`src/rtl/pc_gen_if.sv`:
```
// Fetch-side bundle between the redirect sources and the PC generator.
// Master drives the requests; slave returns the current fetch address.
interface pc_gen_if #(
    parameter int AW = 32
);
    logic          Stall;
    logic          BrEn;
    logic [AW-1:0] BrTarget;
    logic          EretEn;
    logic [AW-1:0] EpcIn;
    logic          ExcEn;
    logic [AW-1:0] PCReg;
    logic [AW-1:0] PCRegP4;
    logic          PCValid;
    logic          RedirPending;
    logic          MisalignErr;

    modport master (
        output Stall, BrEn, BrTarget,
        output EretEn, EpcIn, ExcEn,
        input  PCReg, PCRegP4, PCValid,
        input  RedirPending, MisalignErr
    );

    modport slave (
        input  Stall, BrEn, BrTarget,
        input  EretEn, EpcIn, ExcEn,
        output PCReg, PCRegP4, PCValid,
        output RedirPending, MisalignErr
    );
endinterface

```
`src/rtl/pc_gen.sv`:
```
// IF-stage program counter with stall hold and prioritised redirects.
// Redirects seen while stalled are parked until the stall releases.
module pc_gen #(
    parameter int          AW        = 32,
    parameter logic [31:0] RESET_VEC = 32'hBFC00000,
    parameter logic [31:0] EXC_VEC   = 32'hBFC00380,
    parameter int          STEP      = 4
) (
    input  logic      Clk,
    input  logic      Rst,
    pc_gen_if.slave   pc_bus
);

    localparam logic [AW-1:0] RST_PC = AW'(RESET_VEC);
    localparam logic [AW-1:0] EXC_PC = AW'(EXC_VEC);
    localparam logic [AW-1:0] INC    = AW'(STEP);

    logic [AW-1:0] r_pc;
    logic [1:0]    r_pend_rank;
    logic [AW-1:0] r_pend_tgt;
    logic          r_valid;

    logic [1:0]    w_in_rank;
    logic [AW-1:0] w_in_tgt;
    logic          w_take;
    logic [AW-1:0] w_pc_inc;

    // Rank 3/2/1 = exception/ERET/branch; 0 means no request.
    always_comb begin
        w_in_rank = 2'd0;
        w_in_tgt  = pc_bus.BrTarget;
        unique case (1'b1)
            pc_bus.ExcEn: begin
                w_in_rank = 2'd3;
                w_in_tgt  = EXC_PC;
            end
            !pc_bus.ExcEn && pc_bus.EretEn: begin
                w_in_rank = 2'd2;
                w_in_tgt  = pc_bus.EpcIn;
            end
            !pc_bus.ExcEn && !pc_bus.EretEn
                && pc_bus.BrEn: begin
                w_in_rank = 2'd1;
                w_in_tgt  = pc_bus.BrTarget;
            end
            default: begin
                w_in_rank = 2'd0;
                w_in_tgt  = pc_bus.BrTarget;
            end
        endcase
    end

    // Ties go to the newer request.
    assign w_take = (w_in_rank != 2'd0)
                 && (w_in_rank >= r_pend_rank);

    assign w_pc_inc = r_pc + INC;

    always_ff @(posedge Clk or negedge Rst) begin
        if (!Rst) begin
            r_pc        <= RST_PC;
            r_pend_rank <= 2'd0;
            r_pend_tgt  <= '0;
            r_valid     <= 1'b0;
        end else begin
            r_valid <= 1'b1;
            if (!pc_bus.Stall) begin
                if (w_take) begin
                    r_pc <= w_in_tgt;
                end else if (r_pend_rank != 2'd0) begin
                    r_pc <= r_pend_tgt;
                end else begin
                    r_pc <= w_pc_inc;
                end
                r_pend_rank <= 2'd0;
            end else if (w_take) begin
                r_pend_rank <= w_in_rank;
                r_pend_tgt  <= w_in_tgt;
            end
        end
    end

    assign pc_bus.PCReg        = r_pc;
    assign pc_bus.PCRegP4      = w_pc_inc;
    assign pc_bus.PCValid      = r_valid;
    assign pc_bus.RedirPending = (r_pend_rank != 2'd0);
    assign pc_bus.MisalignErr  = |r_pc[1:0];

endmodule

```
`src/flat_wrapper.sv`:
```
// flat-port wrapper written by rule: the top's interface ports become plain ports
module pc_gen_flat 
#(
    parameter int          AW        = 32,
    parameter logic [31:0] RESET_VEC = 32'hBFC00000,
    parameter logic [31:0] EXC_VEC   = 32'hBFC00380,
    parameter int          STEP      = 4
)
  (Clk, Rst, pc_bus_Stall, pc_bus_BrEn, pc_bus_BrTarget, pc_bus_EretEn, pc_bus_EpcIn, pc_bus_ExcEn, pc_bus_PCReg, pc_bus_PCRegP4, pc_bus_PCValid, pc_bus_RedirPending, pc_bus_MisalignErr);
  pc_gen_if #(.AW(AW)) pc_bus_i ();
  input  logic Clk;
  input  logic Rst;
  input wire logic [$bits(pc_bus_i.Stall)-1:0] pc_bus_Stall;
  input wire logic [$bits(pc_bus_i.BrEn)-1:0] pc_bus_BrEn;
  input wire logic [$bits(pc_bus_i.BrTarget)-1:0] pc_bus_BrTarget;
  input wire logic [$bits(pc_bus_i.EretEn)-1:0] pc_bus_EretEn;
  input wire logic [$bits(pc_bus_i.EpcIn)-1:0] pc_bus_EpcIn;
  input wire logic [$bits(pc_bus_i.ExcEn)-1:0] pc_bus_ExcEn;
  output wire logic [$bits(pc_bus_i.PCReg)-1:0] pc_bus_PCReg;
  output wire logic [$bits(pc_bus_i.PCRegP4)-1:0] pc_bus_PCRegP4;
  output wire logic [$bits(pc_bus_i.PCValid)-1:0] pc_bus_PCValid;
  output wire logic [$bits(pc_bus_i.RedirPending)-1:0] pc_bus_RedirPending;
  output wire logic [$bits(pc_bus_i.MisalignErr)-1:0] pc_bus_MisalignErr;
  assign pc_bus_i.Stall = pc_bus_Stall;
  assign pc_bus_i.BrEn = pc_bus_BrEn;
  assign pc_bus_i.BrTarget = pc_bus_BrTarget;
  assign pc_bus_i.EretEn = pc_bus_EretEn;
  assign pc_bus_i.EpcIn = pc_bus_EpcIn;
  assign pc_bus_i.ExcEn = pc_bus_ExcEn;
  assign pc_bus_PCReg = pc_bus_i.PCReg;
  assign pc_bus_PCRegP4 = pc_bus_i.PCRegP4;
  assign pc_bus_PCValid = pc_bus_i.PCValid;
  assign pc_bus_RedirPending = pc_bus_i.RedirPending;
  assign pc_bus_MisalignErr = pc_bus_i.MisalignErr;
  pc_gen #(.AW(AW), .RESET_VEC(RESET_VEC), .EXC_VEC(EXC_VEC), .STEP(STEP)) u_core (.Clk(Clk), .Rst(Rst), .pc_bus(pc_bus_i));
endmodule
```
`config.mk`:
```
export PLATFORM = asap7
export DESIGN_NAME = pc_gen_flat
export DESIGN_NICKNAME = d
export VERILOG_FILES = /design/src/rtl/pc_gen_if.sv /design/src/rtl/pc_gen.sv /design/src/flat_wrapper.sv
export SDC_FILE = /design/constraint.sdc
export NUM_CORES = 1
export LEC_CHECK = 0
export BUFFER_PORTS_ARGS = -buffer_cell BUFx3_ASAP7_75t_R
export CELL_PAD_IN_SITES_DETAIL_PLACEMENT = 1
export CELL_PAD_IN_SITES_GLOBAL_PLACEMENT = 1
export CORE_MARGIN = 2.5
export CORE_UTILIZATION = 38
export CORNER = TC
export CTS_CLUSTER_DIAMETER = 8
export DETAILED_ROUTE_END_ITERATION = 7
export GPL_TIMING_DRIVEN = 1
export HOLD_SLACK_MARGIN = 2.0
export PLACE_DENSITY = 0.89
export SYNTH_ARGS = -nofsm -noshare
export SYNTH_HDL_FRONTEND = slang
export SYNTH_SLANG_ARGS = --single-unit
```
`constraint.sdc`:
```
# times in ps, capacitances in fF
create_clock -name Clk -period 390 [get_ports Clk]
set_input_delay 78 -clock Clk [delete_from_list [all_inputs] [get_ports Clk]]
set_output_delay 78 -clock Clk [all_outputs]
set_load 2 [all_outputs]
```
## After elaboration in Yosys (flattened, before gate mapping)

Index checks and enable logic that the tools add are counted.

- Bits in registers: 67
- Output and inout port bits: 67
- Word-level logic and storage cells: 23

- Add/subtract/negate cells: 1
- $lt $le $gt $ge: 1
- Equal/unequal tests: 1
- Muxes and demuxes: 6
- Reduce and logical (&&, ||, !) cells: 10

Operators with widths:

| kind | number |
|---|---|
| 32-bit two-way mux | 2 |
| 32-bit case mux with 2 select lines | 1 |
| 32-bit by 3-bit adder with 32-bit output, second input constant | 1 |
| 2-bit case mux with 3 select lines | 1 |
| 1-bit logical AND | 4 |
| 2-bit two-way mux | 2 |
| 2-bit nonzero test | 2 |
| 2-bit >= comparator | 1 |
| 1-bit logical NOT | 2 |
| 2-bit by 1-bit != test with 1-bit output, second input constant | 1 |
| 2-bit AND reduction | 1 |
| 2-bit OR reduction | 1 |

## Depth between registers and ports, before layout

Gate-level depths: netlist (run 1).

- Depth after elaboration: 8
- Depth in mapped cells: 9
- Mapped depth without buffers: 6

## Worst setup path before layout (run 1)

OpenSTA, ideal clock, no wires.

- Path type: reg-to-output
- Start point: register u_core.r_pc[2] (netlist: u_core.pc_bus.PCReg[2])
- End point: output port pc_bus_PCRegP4[31]
- Arrival: 342.0 ps
- Data required time: 312.0 ps
- Path slack: -30.0 ps
- Cell stages (with the launch flop): 8
- Path buffers: 2
- Path through: DFFASRHQNx1 > OR5x1 > BUFx3 > OR5x1 > BUFx3 > OR4x1 > OR3x1 > XNOR2x1

- Cells in the longest elaborated chain, start to end: 1

RTL lines:

| item | line | source |
|---|---|---|
| start, declared | pc_gen.sv:18 | `logic [AW-1:0] r_pc;` |
| start signal, assigned | pc_gen.sv:69 | `r_pc <= w_in_tgt;` |
| start signal, assigned | pc_gen.sv:71 | `r_pc <= r_pend_tgt;` |
| start signal, assigned | pc_gen.sv:73 | `r_pc <= w_pc_inc;` |
| 32-bit by 3-bit adder with 32-bit output | pc_gen.sv:57 | `assign w_pc_inc = r_pc + INC;` |
| end, declared | flat_wrapper.sv:20 | `output wire logic [$bits(pc_bus_i.PCRegP4)-1:0] pc_bus_PCRegP4;` |

No other way between the ends.

## Final worst setup path (run 1)

- Start point: register u_core.r_pc[22] (netlist: u_core.pc_bus.PCReg[22])
- End point: output port pc_bus_PCRegP4[31]

Same word-level chain as after synthesis.

==> results of run 1 <==
-- sequential cells by signal (all words and copies together), names as in the netlist --
register / cells
u_core.pc_bus.PCReg: 32
u_core.r_pend_tgt: 32
u_core.pc_bus.PCValid: 1
u_core.r_pend_rank: 2
-- per-layer routing --
metal / part of all wire, % / global-route usage (%) / up-vias
M3: 47 / 15.8 / 500
M7: 0 / 0 / -
M5: 5.0 / 2.80 / 0
M1: - / - / 2251
M4: 15 / 4.36 / 81
M6: 0 / 0 / 0
M2: 32 / 15.3 / 3383
-- repair_timing --
action,CTS,global route
gates resized for setup,20,1
pin swaps,11,5
setup buffers,9,5
endpoints found under the setup margin,22,22
-- worst min path at each step --
stage / from / to / depth (start not counted) / slack [ps]
6_report: Rst / u_core.r_pend_rank[1]$_DFFE_PN0P_ / 1 / 24
5_1_grt: Rst / u_core.r_pend_rank[1]$_DFFE_PN0P_ / 1 / 25
4_1_cts: Rst / u_core.r_pend_rank[1]$_DFFE_PN0P_ / 1 / 29
3_5_place_dp: u_core.r_pend_tgt[4]$_DFFE_PN0P_ / u_core.r_pend_tgt[4]$_DFFE_PN0P_ / 1 / 56
3_3_place_gp: u_core.r_pend_tgt[16]$_DFFE_PN0P_ / u_core.r_pend_tgt[16]$_DFFE_PN0P_ / 1 / 55
2_1_floorplan: Rst / u_core.pc_bus.PCReg[22]$_DFFE_PN1N_ / 0 / 51
-- critical path, stage by stage, from the launching register on --
cell	delay [ps]
DFFASRHQNx1	64
OR5x1	55
OR4x1	48
OR4x1	46
OR3x1	39
XNOR2x1	28
BUFx3	23
-- cells by family (layout without fill, tap and decap cells) --
group                  count (synthesis)  count (layout)
flip-flops                            67              67
XOR/XNOR                              14              14
other                                  1              68
buffers and inverters                101             265
AO/OA/AOI/OAI                        182             182
AND/OR/NAND/NOR                      176             176
-- layout make-up --
class | instances | area share (%)
Clock buffer | 14 | 1.66
Clock inverter | 1 | 0.0785
Inverter | 57 | 2.69
Multi-Input combinational cell | 372 | 42.4
Sequential cell | 67 | 27.4
Tap cell | 98 | 3.08
Tie cell | 68 | 3.20
Timing Repair Buffer | 193 | 19.5
-- cells in the mapped netlist (4+ instances only) --
| cell type | count |
|---|---|
| DFFASRHQNx1 | 67 |
| INVx1 | 57 |
| AOI21x1 | 46 |
| BUFx2 | 42 |
| AND2x2 | 41 |
| OR3x1 | 40 |
| AO21x1 | 37 |
| OAI21x1 | 32 |
| NAND2x1 | 31 |
| OA211x2 | 28 |
| AND3x1 | 23 |
| OA21x2 | 19 |
| NOR2x1 | 17 |
| XNOR2x2 | 12 |
| OR4x1 | 9 |
| OR5x1 | 7 |
| AO22x1 | 5 |
| AOI221x1 | 5 |
| OR2x2 | 4 |
-- power by group through the flow --
stage                     Combinational [mW]  Clock [mW]  Sequential, mW
after floorplan                        0.156           0           0.224
after global placement                 0.261           0           0.219
after detailed placement               0.265           0           0.220
after CTS                              0.274       0.143           0.215
after global routing                   0.287       0.149           0.217
final                                  0.274       0.142           0.215
-- stage by stage --
stage                     cell area [um^2]  setup TNS (ps)  total power, mW  utilization, %
final                                 92.8            -809            0.631            52.0
after global routing                  92.8           -1061            0.653            52.0
after CTS                             92.4            -846            0.632            51.7
after detailed placement              88.6               0            0.484            49.6
after global placement                88.6               0            0.479            49.6
after floorplan                       73.1            -151            0.380               -
==> metrics.md, run 1 <==
| Metric | Value |
|---|---|
| # diodes | 0 |
| Clock buffer depth | 2 |
| Layout overhead on the synthesized area | 32.3% |
| Top post-synthesis cells by area | DFFASRHQNx1 36%, AOI21x1 7.6%, OAI21x1 5.3% |
| Placed insts | approximately 840 |
| Max Slew Vio Count | 0 |
| WL M4 | 352 um |
| Final hold viol count | 0 |
| Status | complete, but fails checks |
| # IOs | ~140 |
| Sequential fraction of the synthesis area | 36.2% |
| Port Buffers | 136 |
| Row count | between 40 and 50 |
| Worst R2R Start | u_core.pc_bus.PCReg[6]$_DFFE_PN0N_ |
| Worst EP arrival | 368 ps |
| Worst-Margin Slew | 178 ps |
| Multi-input gate area | 39.4 um^2 |
| Vias per Instance | 7.14 |
| Unrepaired setup endpoints after global routing | yes |
| Reg2reg path depth | 8 |
| Post-synthesis cell count | ~540 |
| CP Capture Point | pc_bus_PCRegP4[31] |
| First-pass GRT wire length | 3410 um |
| DIE AREA | 346 um^2 |
| Rel. slew slack | between 40 and 50% |
| Final wirelength | 2280 um |
| F_max | 2240 MHz |
| CTS Buf Count | 9 |
| Register share of total power | 34.1% |
| Post-synthesis compound-gate area fraction | 29.6% |
| Final ANT Viol Nets | 0 |
| Post-Syn Area | 70.2 um^2 |
| Starting Density | 39.3% |
| Clk Tree Root Cell | BUFx4 |
| Clock Sinks | 67 |
| Filler Cell Count | 1253 |
| Async set-reset flop share out of synthesis | 100% |
| Top-area cell type share of the netlist area | 36.2% |
| DR iter-0 viols | approximately 180 |
| Largest net degree at the start of global routing | 45 |
| Number of H-tree levels | 3 |
| Distinct cell type count after synthesis | 29 |
| DR vias | 6215 |
| Leakage | just over 70 nW |
| Total GRT Usage | 7.82% |
| Routed wl M3 | about 1100 um |
| Post-synthesis xor/xnor area fraction | 3.22% |
| Crit Path Class | reg -> out |
| Combinational fraction of design power | 43.4% |
| Hold WC Path Type | in -> async |
| FF+latch count, synth | 67 |
| WL M2 | 729 um |
| Power Dens Cells | a little under 7000 nW/um^2 |
| R2R setup slack | 45 ps |
| TritonRoute pass-1 iters | 4 |
| Core ar. | 179 um^2 |
| Pre-CTS worst setup slack | 7.63 ps |
| Largest area contributor in the netlist | DFFASRHQNx1 |
| Pint | ~400 uW |
| Peak fanout along the critical path | 4 |
| Die Ht | 18.6 um |
| RePlAce Congestion | 0.600 |
| Reg clk slew, reported paths | 21 ps |
| Vias in the first global route | 6035 |
| Final setup viols | 22 |
| Post-CTS Hold Fix Bufs | 0 |
| Yosys warns | 1 |
| Final Cycle Share | 114% |
| Synth Area per Inst | 0.130 um^2 |
| Most frequent cells in the layout | 172 x BUFx3, 68 x TIEHIx1, 67 x DFFASRHQNx1 |
| Simple-gate area share of the yosys netlist | a little under a quarter |
| Switch Pwr | 230 uW |
| Final non-filler cell total | 870 |
| WL/cell | approximately 2.6 um |
| Clock Skew | 4.39 ps |
| Sw frac | 36.5% |
| Nets | roughly 840 |
| Post-DP HPWL | about 1800 um |
| WHS | 24.3 ps |
| Min cycle time layout | around 450 ps |
| Total congestion overflow | 0 |
| Storage element area | around 25 um^2 |
| Required @ worst endpoint | 312 ps |
| Commonest non-fill, non-tap cell in the layout | BUFx3 |
| Adder-cell share of the synthesized area | 0% |
| Critical Path End Type | primary output |
| Worst IR Drop VDD | 1.85 mV |
| Failing checks | setup timing |
| DRC | 0 |
| Power share of the clock group | 22.5% |
| Prevailing post-synth register cell | DFFASRHQNx1 |
| Clock Latency Late Sink | around 63 ps |
| Startpoint types | flip-flop |
| Crit Reg-Reg Endpoint | u_core.pc_bus.PCReg[14]$_DFFE_PN0N_ |
| Die width | approximately 19 um |
| Final WS setup | -55.6 ps |
| Max-Cap Viols | 0 |
| Crit path from | u_core.pc_bus.PCReg[22]$_DFFE_PN1N_ |
| Layout cell share with drive strength beyond 1 | 41.5% |
| CTS tree | done |
| Largest family of logic cells by synthesized area | compound AO/OA/AOI/OAI gates |
Power figures use the tool's default switching activity.
==> inputs of run 2 (changes only) <==
--- a/config.mk
+++ b/config.mk
@@ -11,6 +11,7 @@
 export CORE_MARGIN = 2.5
 export CORE_UTILIZATION = 38
 export CORNER = TC
+export CTS_BUF_LIST = BUFx16f_ASAP7_75t_R
 export CTS_CLUSTER_DIAMETER = 8
 export DETAILED_ROUTE_END_ITERATION = 7
 export GPL_TIMING_DRIVEN = 1
==> run 2 against run 1 <==
Effect of this change: the run still ends with setup timing unresolved; worst setup slack better by 20 ps; sequential share of layout area is 0.35 points lower; largest power group unchanged; die area stayed put; first-iteration DRC count is 16% lower; critical path type unchanged; combinational power hardly changed; fmax is 4.8% higher; non-clock buffer count is 3 lower; critical path depth stayed put; sequential cell count stayed put.
==> metrics.md, run 2 (synthesis results as in run 1) <==
| Metric | Value |
|---|---|
| DIE AREA | 346 um^2 (unchanged) |
| Clock Latency Late Sink | 48 ps (was 63 ps) |
| Required @ worst endpoint | 312 ps (about the same) |
| Reg2reg path depth | 9 (was 8) |
| F_max | 2350 MHz (was 2240 MHz) |
| Max Slew Vio Count | 0 (unchanged) |
| Max-Cap Viols | 0 (unchanged) |
| Crit path largest cell delay | 60 ps (was 64 ps) |
| Layout cell share with drive strength beyond 1 | 41.0% (was 41.5%) |
| Total GRT Usage | 7.88% (was 7.82%) |
| Filler Cell Count | 1252 (was 1253) |
| Die Ht | 18.6 um (unchanged) |
| Startpoint types | flip-flop (unchanged) |
| DR iter-0 viols | 153 (was 183) |
| Worst-path cell chain | OR5x1, OR5x1, OR4x1, OR3x1, XNOR2x1, BUFx3 (was OR5x1, OR4x1, OR4x1, OR3x1, XNOR2x1, BUFx3) |
| Final WS setup | -35.3 ps (was -55.6 ps) |
| Vias in the first global route | 6031 (was 6035) |
| Layout overhead on the synthesized area | 34.0% (was 32.3%) |
| CTS tree | done (unchanged) |
| WL M2 | 723 um (was 729 um) |
| Final hold viol count | 0 (unchanged) |
| Clock Skew | 3.75 ps (was 4.39 ps) |
| Number of H-tree levels | 3 (unchanged) |
| WL/cell | 2.66 um (was 2.62 um) |
| Final setup viols | 21 (was 22) |
| WL M4 | 374 um (was 352 um) |
| Largest net degree at the start of global routing | 45 (unchanged) |
| Failing checks | setup timing (unchanged) |
| Hold WC Path Type | in -> async (unchanged) |
| Worst IR Drop VDD | 2.55 mV (was 1.85 mV) |
| Leakage | 73.1 nW (was 71.0 nW) |
| Commonest non-fill, non-tap cell in the layout | BUFx3 (unchanged) |
| Reg clk slew, reported paths | 10 ps (was 21 ps) |
| TritonRoute pass-1 iters | 3 (was 4) |
| Worst R2R Start | u_core.pc_bus.PCReg[6]$_DFFE_PN0N_ (unchanged) |
| Clock buffer depth | 2 (unchanged) |
| Critical Path End Type | primary output (unchanged) |
| Rel. slew slack | 44.6% (was 44.5%) |
| First-pass GRT wire length | 3440 um (was 3410 um) |
| Placed insts | 841 (unchanged) |
| Post-DP Area | 88.6 um^2 (unchanged) |
| Post-DP HPWL | 1780 um (unchanged) |
| Routed wl M3 | 1100 um (was 1080 um) |
| R2R setup slack | 38 ps (was 45 ps) |
| Post-route cell area | 94.1 um^2 (was 92.8 um^2) |
| Top cell by count, worst path | OR5x1 (was OR4x1) |
| Row count | 49 (unchanged) |
| CTS Buf Count | 9 (unchanged) |
| Nets | 835 (was 838) |
| # IOs | 137 (unchanged) |
| Crit Reg-Reg Endpoint | u_core.pc_bus.PCReg[22]$_DFFE_PN1N_ (was u_core.pc_bus.PCReg[14]$_DFFE_PN0N_) |
| Clk Tree Root Cell | BUFx16f (was BUFx4) |
| RePlAce Congestion | 0.600 (unchanged) |
| Peak fanout along the critical path | 3 (was 4) |
| Core ar. | 179 um^2 (unchanged) |
| Worst EP arrival | 347 ps (was 368 ps) |
| Final wirelength | 2310 um (was 2280 um) |
| Port Buffers | 136 (unchanged) |
| Min cycle time layout | 425 ps (was 446 ps) |
| Crit Path Class | reg -> out (unchanged) |
| Unrepaired setup endpoints after global routing | yes (unchanged) |
| Starting Density | 39.3% (unchanged) |
| Final non-filler cell total | 867 (was 870) |
| Power Dens Cells | 7870 nW/um^2 (was 6790 nW/um^2) |
| # diodes | 0 (unchanged) |
| DRC | 0 (unchanged) |
| Most frequent cells in the layout | 172 x BUFx3, 68 x TIEHIx1, 67 x DFFASRHQNx1 (unchanged) |
| Total congestion overflow | 0 (unchanged) |
| DR vias | 6176 (was 6215) |
| Final core utilization | 52.7% (was 52.0%) |
| Post-CTS Hold Fix Bufs | 0 (unchanged) |
| Vias per Instance | 7.12 (was 7.14) |
| Clock Sinks | 67 (unchanged) |
| Pre-CTS worst setup slack | 7.63 ps (unchanged) |
| Die width | 18.6 um (unchanged) |
| Status | complete, but fails checks (unchanged) |
| Worst-Margin Slew | 177 ps (was 178 ps) |
| Slowest CP cell | DFFASRHQNx1 (unchanged) |
| Final ANT Viol Nets | 0 (unchanged) |
| Final Cycle Share | 109% (was 114%) |
[run 2: what timing repair did]
action | 4_1_cts | 5_1_grt
pin swaps | 11 | 5
gates resized for setup | 13 | 6
endpoints found under the setup margin | 20 | 21
setup buffers | 6 | 5
gates cloned | 0 | 0
[run 2: metrics by stage]
stage	setup TNS (ps)	hold WS, ps	power [mW]
after floorplan	-151	51.3	0.380
after global placement	0	55.3	0.479
after detailed placement	0	56.4	0.484
after CTS	-406	47.2	0.740
after global routing	-578	46.4	0.763
final	-417	42.8	0.740
[run 2: worst max-delay path by stage]
stage / from / to / slack, ps / cells after the start
6_report: u_core.pc_bus.PCReg[6]$_DFFE_PN0N_ / pc_bus_PCRegP4[31] / -35 / 6
5_1_grt: u_core.pc_bus.PCReg[6]$_DFFE_PN0N_ / pc_bus_PCRegP4[31] / -44 / 6
4_1_cts: u_core.pc_bus.PCReg[5]$_DFFE_PN0N_ / pc_bus_PCRegP4[31] / -39 / 6
3_5_place_dp: u_core.pc_bus.PCReg[6]$_DFFE_PN0N_ / pc_bus_PCRegP4[31] / 8 / 6
3_3_place_gp: u_core.pc_bus.PCReg[22]$_DFFE_PN1N_ / pc_bus_PCRegP4[31] / 11 / 6
2_1_floorplan: u_core.pc_bus.PCReg[2]$_DFFE_PN0N_ / pc_bus_PCRegP4[31] / -30 / 7
[run 2: cell type report]
class,instances,area (um^2),share of cell area (%)
inverter,57,2.49,2.65
clock inverter,6,0.321,0.341
tie,68,2.97,3.16
timing repair buffer,190,17.7,18.8
sequential,67,25.4,27.0
tap,98,2.86,3.04
clock buffer,9,2.89,3.07
multi-input combinational,372,39.5,41.9
[run 2: worst max-delay path, delay by kind of cell, from the launching register on]
family / cells / cell delay [ps]
xor+xnor: 1 / 28
simple gates: 4 / 187
buf+inv: 1 / 23
flops: 1 / 60
[run 2: layer usage]
layer | global-route usage [%] | share of wire [%] | vias to the layer above
M7 | 0 | 0 | -
M6 | 0 | 0 | 0
M5 | 2.78 | 4.8 | 0
M4 | 4.40 | 16 | 82
M3 | 15.7 | 48 | 495
M2 | 15.7 | 31 | 3354
M1 | - | - | 2245
[run 2: power by group]
group / leakage (nW) / total, mW / switching, mW / internal [mW]
sequential: 11.7 / 0.217 / 0.0210 / 0.196
clock: 4.86 / 0.251 / 0.0895 / 0.161
combinational: 56.5 / 0.273 / 0.139 / 0.133
total: 73.1 / 0.740 / 0.250 / 0.491
==> inputs of run 3 (changes only) <==
--- a/config.mk
+++ b/config.mk
@@ -17,6 +17,7 @@
 export GPL_TIMING_DRIVEN = 1
 export HOLD_SLACK_MARGIN = 2.0
 export PLACE_DENSITY = 0.89
+export RECOVER_POWER = 25
 export SYNTH_ARGS = -nofsm -noshare
 export SYNTH_HDL_FRONTEND = slang
 export SYNTH_SLANG_ARGS = --single-unit
==> run 3 against run 2 <==
Effect of this change: the run still ends with setup timing unresolved; final area barely moved; sequential cell count did not move; sequential share of layout area barely moved; via count barely moved; worst setup slack barely moved; clock skew barely moved; non-clock buffer count did not move; die area did not move; power barely moved; critical path depth did not move; routed wire length barely moved.
==> metrics.md, run 3 (synthesis results as in run 1) <==
| Metric | Value |
|---|---|
| Slowest CP cell | DFFASRHQNx1 (unchanged) |
| DRC | 0 (unchanged) |
| Combinational fraction of design power | 36.8% (about the same) |
| DR iter-0 viols | 153 (unchanged) |
| Critical Path End Type | primary output (unchanged) |
| Top cell by count, worst path | OR5x1 (unchanged) |
| # IOs | 137 (unchanged) |
| CP Capture Point | pc_bus_PCRegP4[31] (unchanged) |
| Worst-path cell chain | OR5x1, OR5x1, OR4x1, OR3x1, XNOR2x1, BUFx3 (unchanged) |
| Switch Pwr | 250 uW (about the same) |
| Most frequent cells in the layout | 170 x BUFx3, 68 x TIEHIx1, 67 x DFFASRHQNx1 (was 172 x BUFx3, 68 x TIEHIx1, 67 x DFFASRHQNx1) |
| Post-CTS Hold Fix Bufs | 0 (unchanged) |
| Startpoint types | flip-flop (unchanged) |
| RePlAce Congestion | 0.600 (unchanged) |
| Power Dens Cells | 7870 nW/um^2 (about the same) |
| Row count | 49 (unchanged) |
| CP Buf/Inv Count | 1 (unchanged) |
| Commonest non-fill, non-tap cell in the layout | BUFx3 (unchanged) |
| Crit Reg-Reg Endpoint | u_core.pc_bus.PCReg[22]$_DFFE_PN1N_ (unchanged) |
| Number of H-tree levels | 3 (unchanged) |
| Hold WC Path Type | reg -> reg (was in -> async) |
| Final ANT Viol Nets | 0 (unchanged) |
| Crit path from | u_core.pc_bus.PCReg[6]$_DFFE_PN0N_ (unchanged) |
| Die width | 18.6 um (unchanged) |
| Layout overhead on the synthesized area | 34.0% (about the same) |
| Reg2reg path depth | 9 (unchanged) |
| TritonRoute pass-1 iters | 3 (unchanged) |
| Max-Cap Viols | 0 (unchanged) |
| Sw frac | 33.7% (about the same) |
| Final Cycle Share | 109% (about the same) |
| Power share of the clock group | 33.8% (about the same) |
| Core ar. | 179 um^2 (unchanged) |
| Worst EP arrival | 347 ps (about the same) |
| Failing checks | setup timing (unchanged) |
| Pint | 491 uW (about the same) |
| DR vias | 6171 (was 6176) |
| # diodes | 0 (unchanged) |
| Largest net degree at the start of global routing | 45 (unchanged) |
| Max Slew Vio Count | 0 (unchanged) |
| CTS Buf Count | 9 (unchanged) |
| Worst R2R Start | u_core.pc_bus.PCReg[6]$_DFFE_PN0N_ (unchanged) |
| CTS tree | done (unchanged) |
| Leakage | 73.0 nW (was 73.1 nW) |
| Vias per Instance | 7.12 (about the same) |
| Post-DP Area | 88.6 um^2 (unchanged) |
| Final setup viols | 21 (unchanged) |
| First-pass GRT wire length | 3440 um (unchanged) |
| Clock Sinks | 67 (unchanged) |
| Final wirelength | 2310 um (about the same) |
| Clock buffer depth | 2 (unchanged) |
| Peak fanout along the critical path | 3 (unchanged) |
| Required @ worst endpoint | 312 ps (about the same) |
| Register share of total power | 29.4% (was 29.3%) |
| Post-route cell area | 94.0 um^2 (was 94.1 um^2) |
| DIE AREA | 346 um^2 (unchanged) |
| Nets | 835 (unchanged) |
| Clk Tree Root Cell | BUFx16f (unchanged) |
| F_max | 2350 MHz (about the same) |
| Status | complete, but fails checks (unchanged) |
| Worst IR Drop VDD | 2.55 mV (about the same) |
| R2R setup slack | 38 ps (about the same) |
| Vias in the first global route | 6031 (unchanged) |
| Post-DP HPWL | 1780 um (unchanged) |
| Min cycle time layout | 425 ps (about the same) |
| Cell depth of the worst setup path | 6 (unchanged) |
| Die Ht | 18.6 um (unchanged) |
| Starting Density | 39.3% (unchanged) |
| Final WS setup | -35.3 ps (about the same) |
| Reg clk slew, reported paths | 10 ps (about the same) |
| Worst-Margin Slew | 218 ps (was 177 ps) |
| Layout cell share with drive strength beyond 1 | 41.0% (unchanged) |
| Crit path largest cell delay | 60 ps (about the same) |
| Unrepaired setup endpoints after global routing | yes (unchanged) |
| Final core utilization | 52.6% (was 52.7%) |
| WL/cell | 2.66 um (about the same) |
| Largest delay contributor family on the critical path | simple AND/OR/NAND/NOR gates (unchanged) |
| Crit Path Class | reg -> out (unchanged) |
| Final hold viol count | 0 (unchanged) |
| Port Buffers | 136 (unchanged) |
| Clock Skew | 3.75 ps (about the same) |
| Rel. slew slack | 31.8% (was 44.6%) |
| Total GRT Usage | 7.88% (unchanged) |
| Clock Latency Late Sink | 48 ps (about the same) |
| Sum Neg Setup Slack | -416 ps (was -417 ps) |
| Pre-CTS worst setup slack | 7.63 ps (unchanged) |
| Total congestion overflow | 0 (unchanged) |
-- run 3: power by group through the flow --
stage          Sequential (mW)  Combinational, mW  Clock [mW]
3_5_place_dp             0.220              0.265           0
5_1_grt                  0.219              0.285       0.258
2_1_floorplan            0.224              0.156           0
3_3_place_gp             0.219              0.261           0
6_report                 0.217              0.272       0.251
4_1_cts                  0.217              0.272       0.251
-- run 3: repair_timing --
item | in CTS | in global routing
gates resized for setup | 13 | 6
setup buffers | 6 | 5
pin swaps | 11 | 5
endpoints found under the setup margin | 20 | 21
gates cloned | 0 | 0
-- run 3: area by class of cell --
type	count	area (um^2)
Fill cell	1254	84.6
Sequential cell	67	25.4
Tap cell	98	2.86
Clock buffer	9	2.89
Timing Repair Buffer	190	17.6
Tie cell	68	2.97
Multi-Input combinational cell	372	39.5
Inverter	57	2.49
Clock inverter	6	0.321
-- run 3: worst reg2reg max path, delay by kind of cell (launching register included) --
family | cells | stage delay, ps
compound gates | 3 | 53
buf+inv | 3 | 70
flops | 1 | 60
simple gates | 3 | 149
-- run 3: stage by stage --
step                      power, mW  hold slack [ps]  cells
after floorplan               0.380             51.3    608
after global placement        0.479             55.3    841
after detailed placement      0.484             56.4    841
after CTS                     0.740             47.2    862
after global routing          0.763             57.3    867
final                         0.740             56.2    867
-- run 3: how the worst min path moves through the flow --
| stage | start | to | cells past startpoint |
|---|---|---|---|
| 6_report | u_core.r_pend_tgt[14]$_DFFE_PN0P_ | u_core.r_pend_tgt[14]$_DFFE_PN0P_ | 1 |
| 5_1_grt | u_core.r_pend_tgt[14]$_DFFE_PN0P_ | u_core.r_pend_tgt[14]$_DFFE_PN0P_ | 1 |
| 4_1_cts | Rst | u_core.r_pend_rank[1]$_DFFE_PN0P_ | 1 |
| 3_5_place_dp | u_core.r_pend_tgt[4]$_DFFE_PN0P_ | u_core.r_pend_tgt[4]$_DFFE_PN0P_ | 1 |
| 2_1_floorplan | Rst | u_core.pc_bus.PCReg[22]$_DFFE_PN1N_ | 0 |
| 3_3_place_gp | u_core.r_pend_tgt[16]$_DFFE_PN0P_ | u_core.r_pend_tgt[16]$_DFFE_PN0P_ | 1 |
-- run 3: layer usage --
metal	vias to the layer above	part of all wire (%)	global-route usage, %	wire length (um)
M7	-	0	0	0
M6	0	0	0	0
M5	0	4.8	2.78	111
M4	82	16	4.40	374
M3	488	48	15.7	1100
M2	3356	31	15.7	724
M1	2245	-	-	-
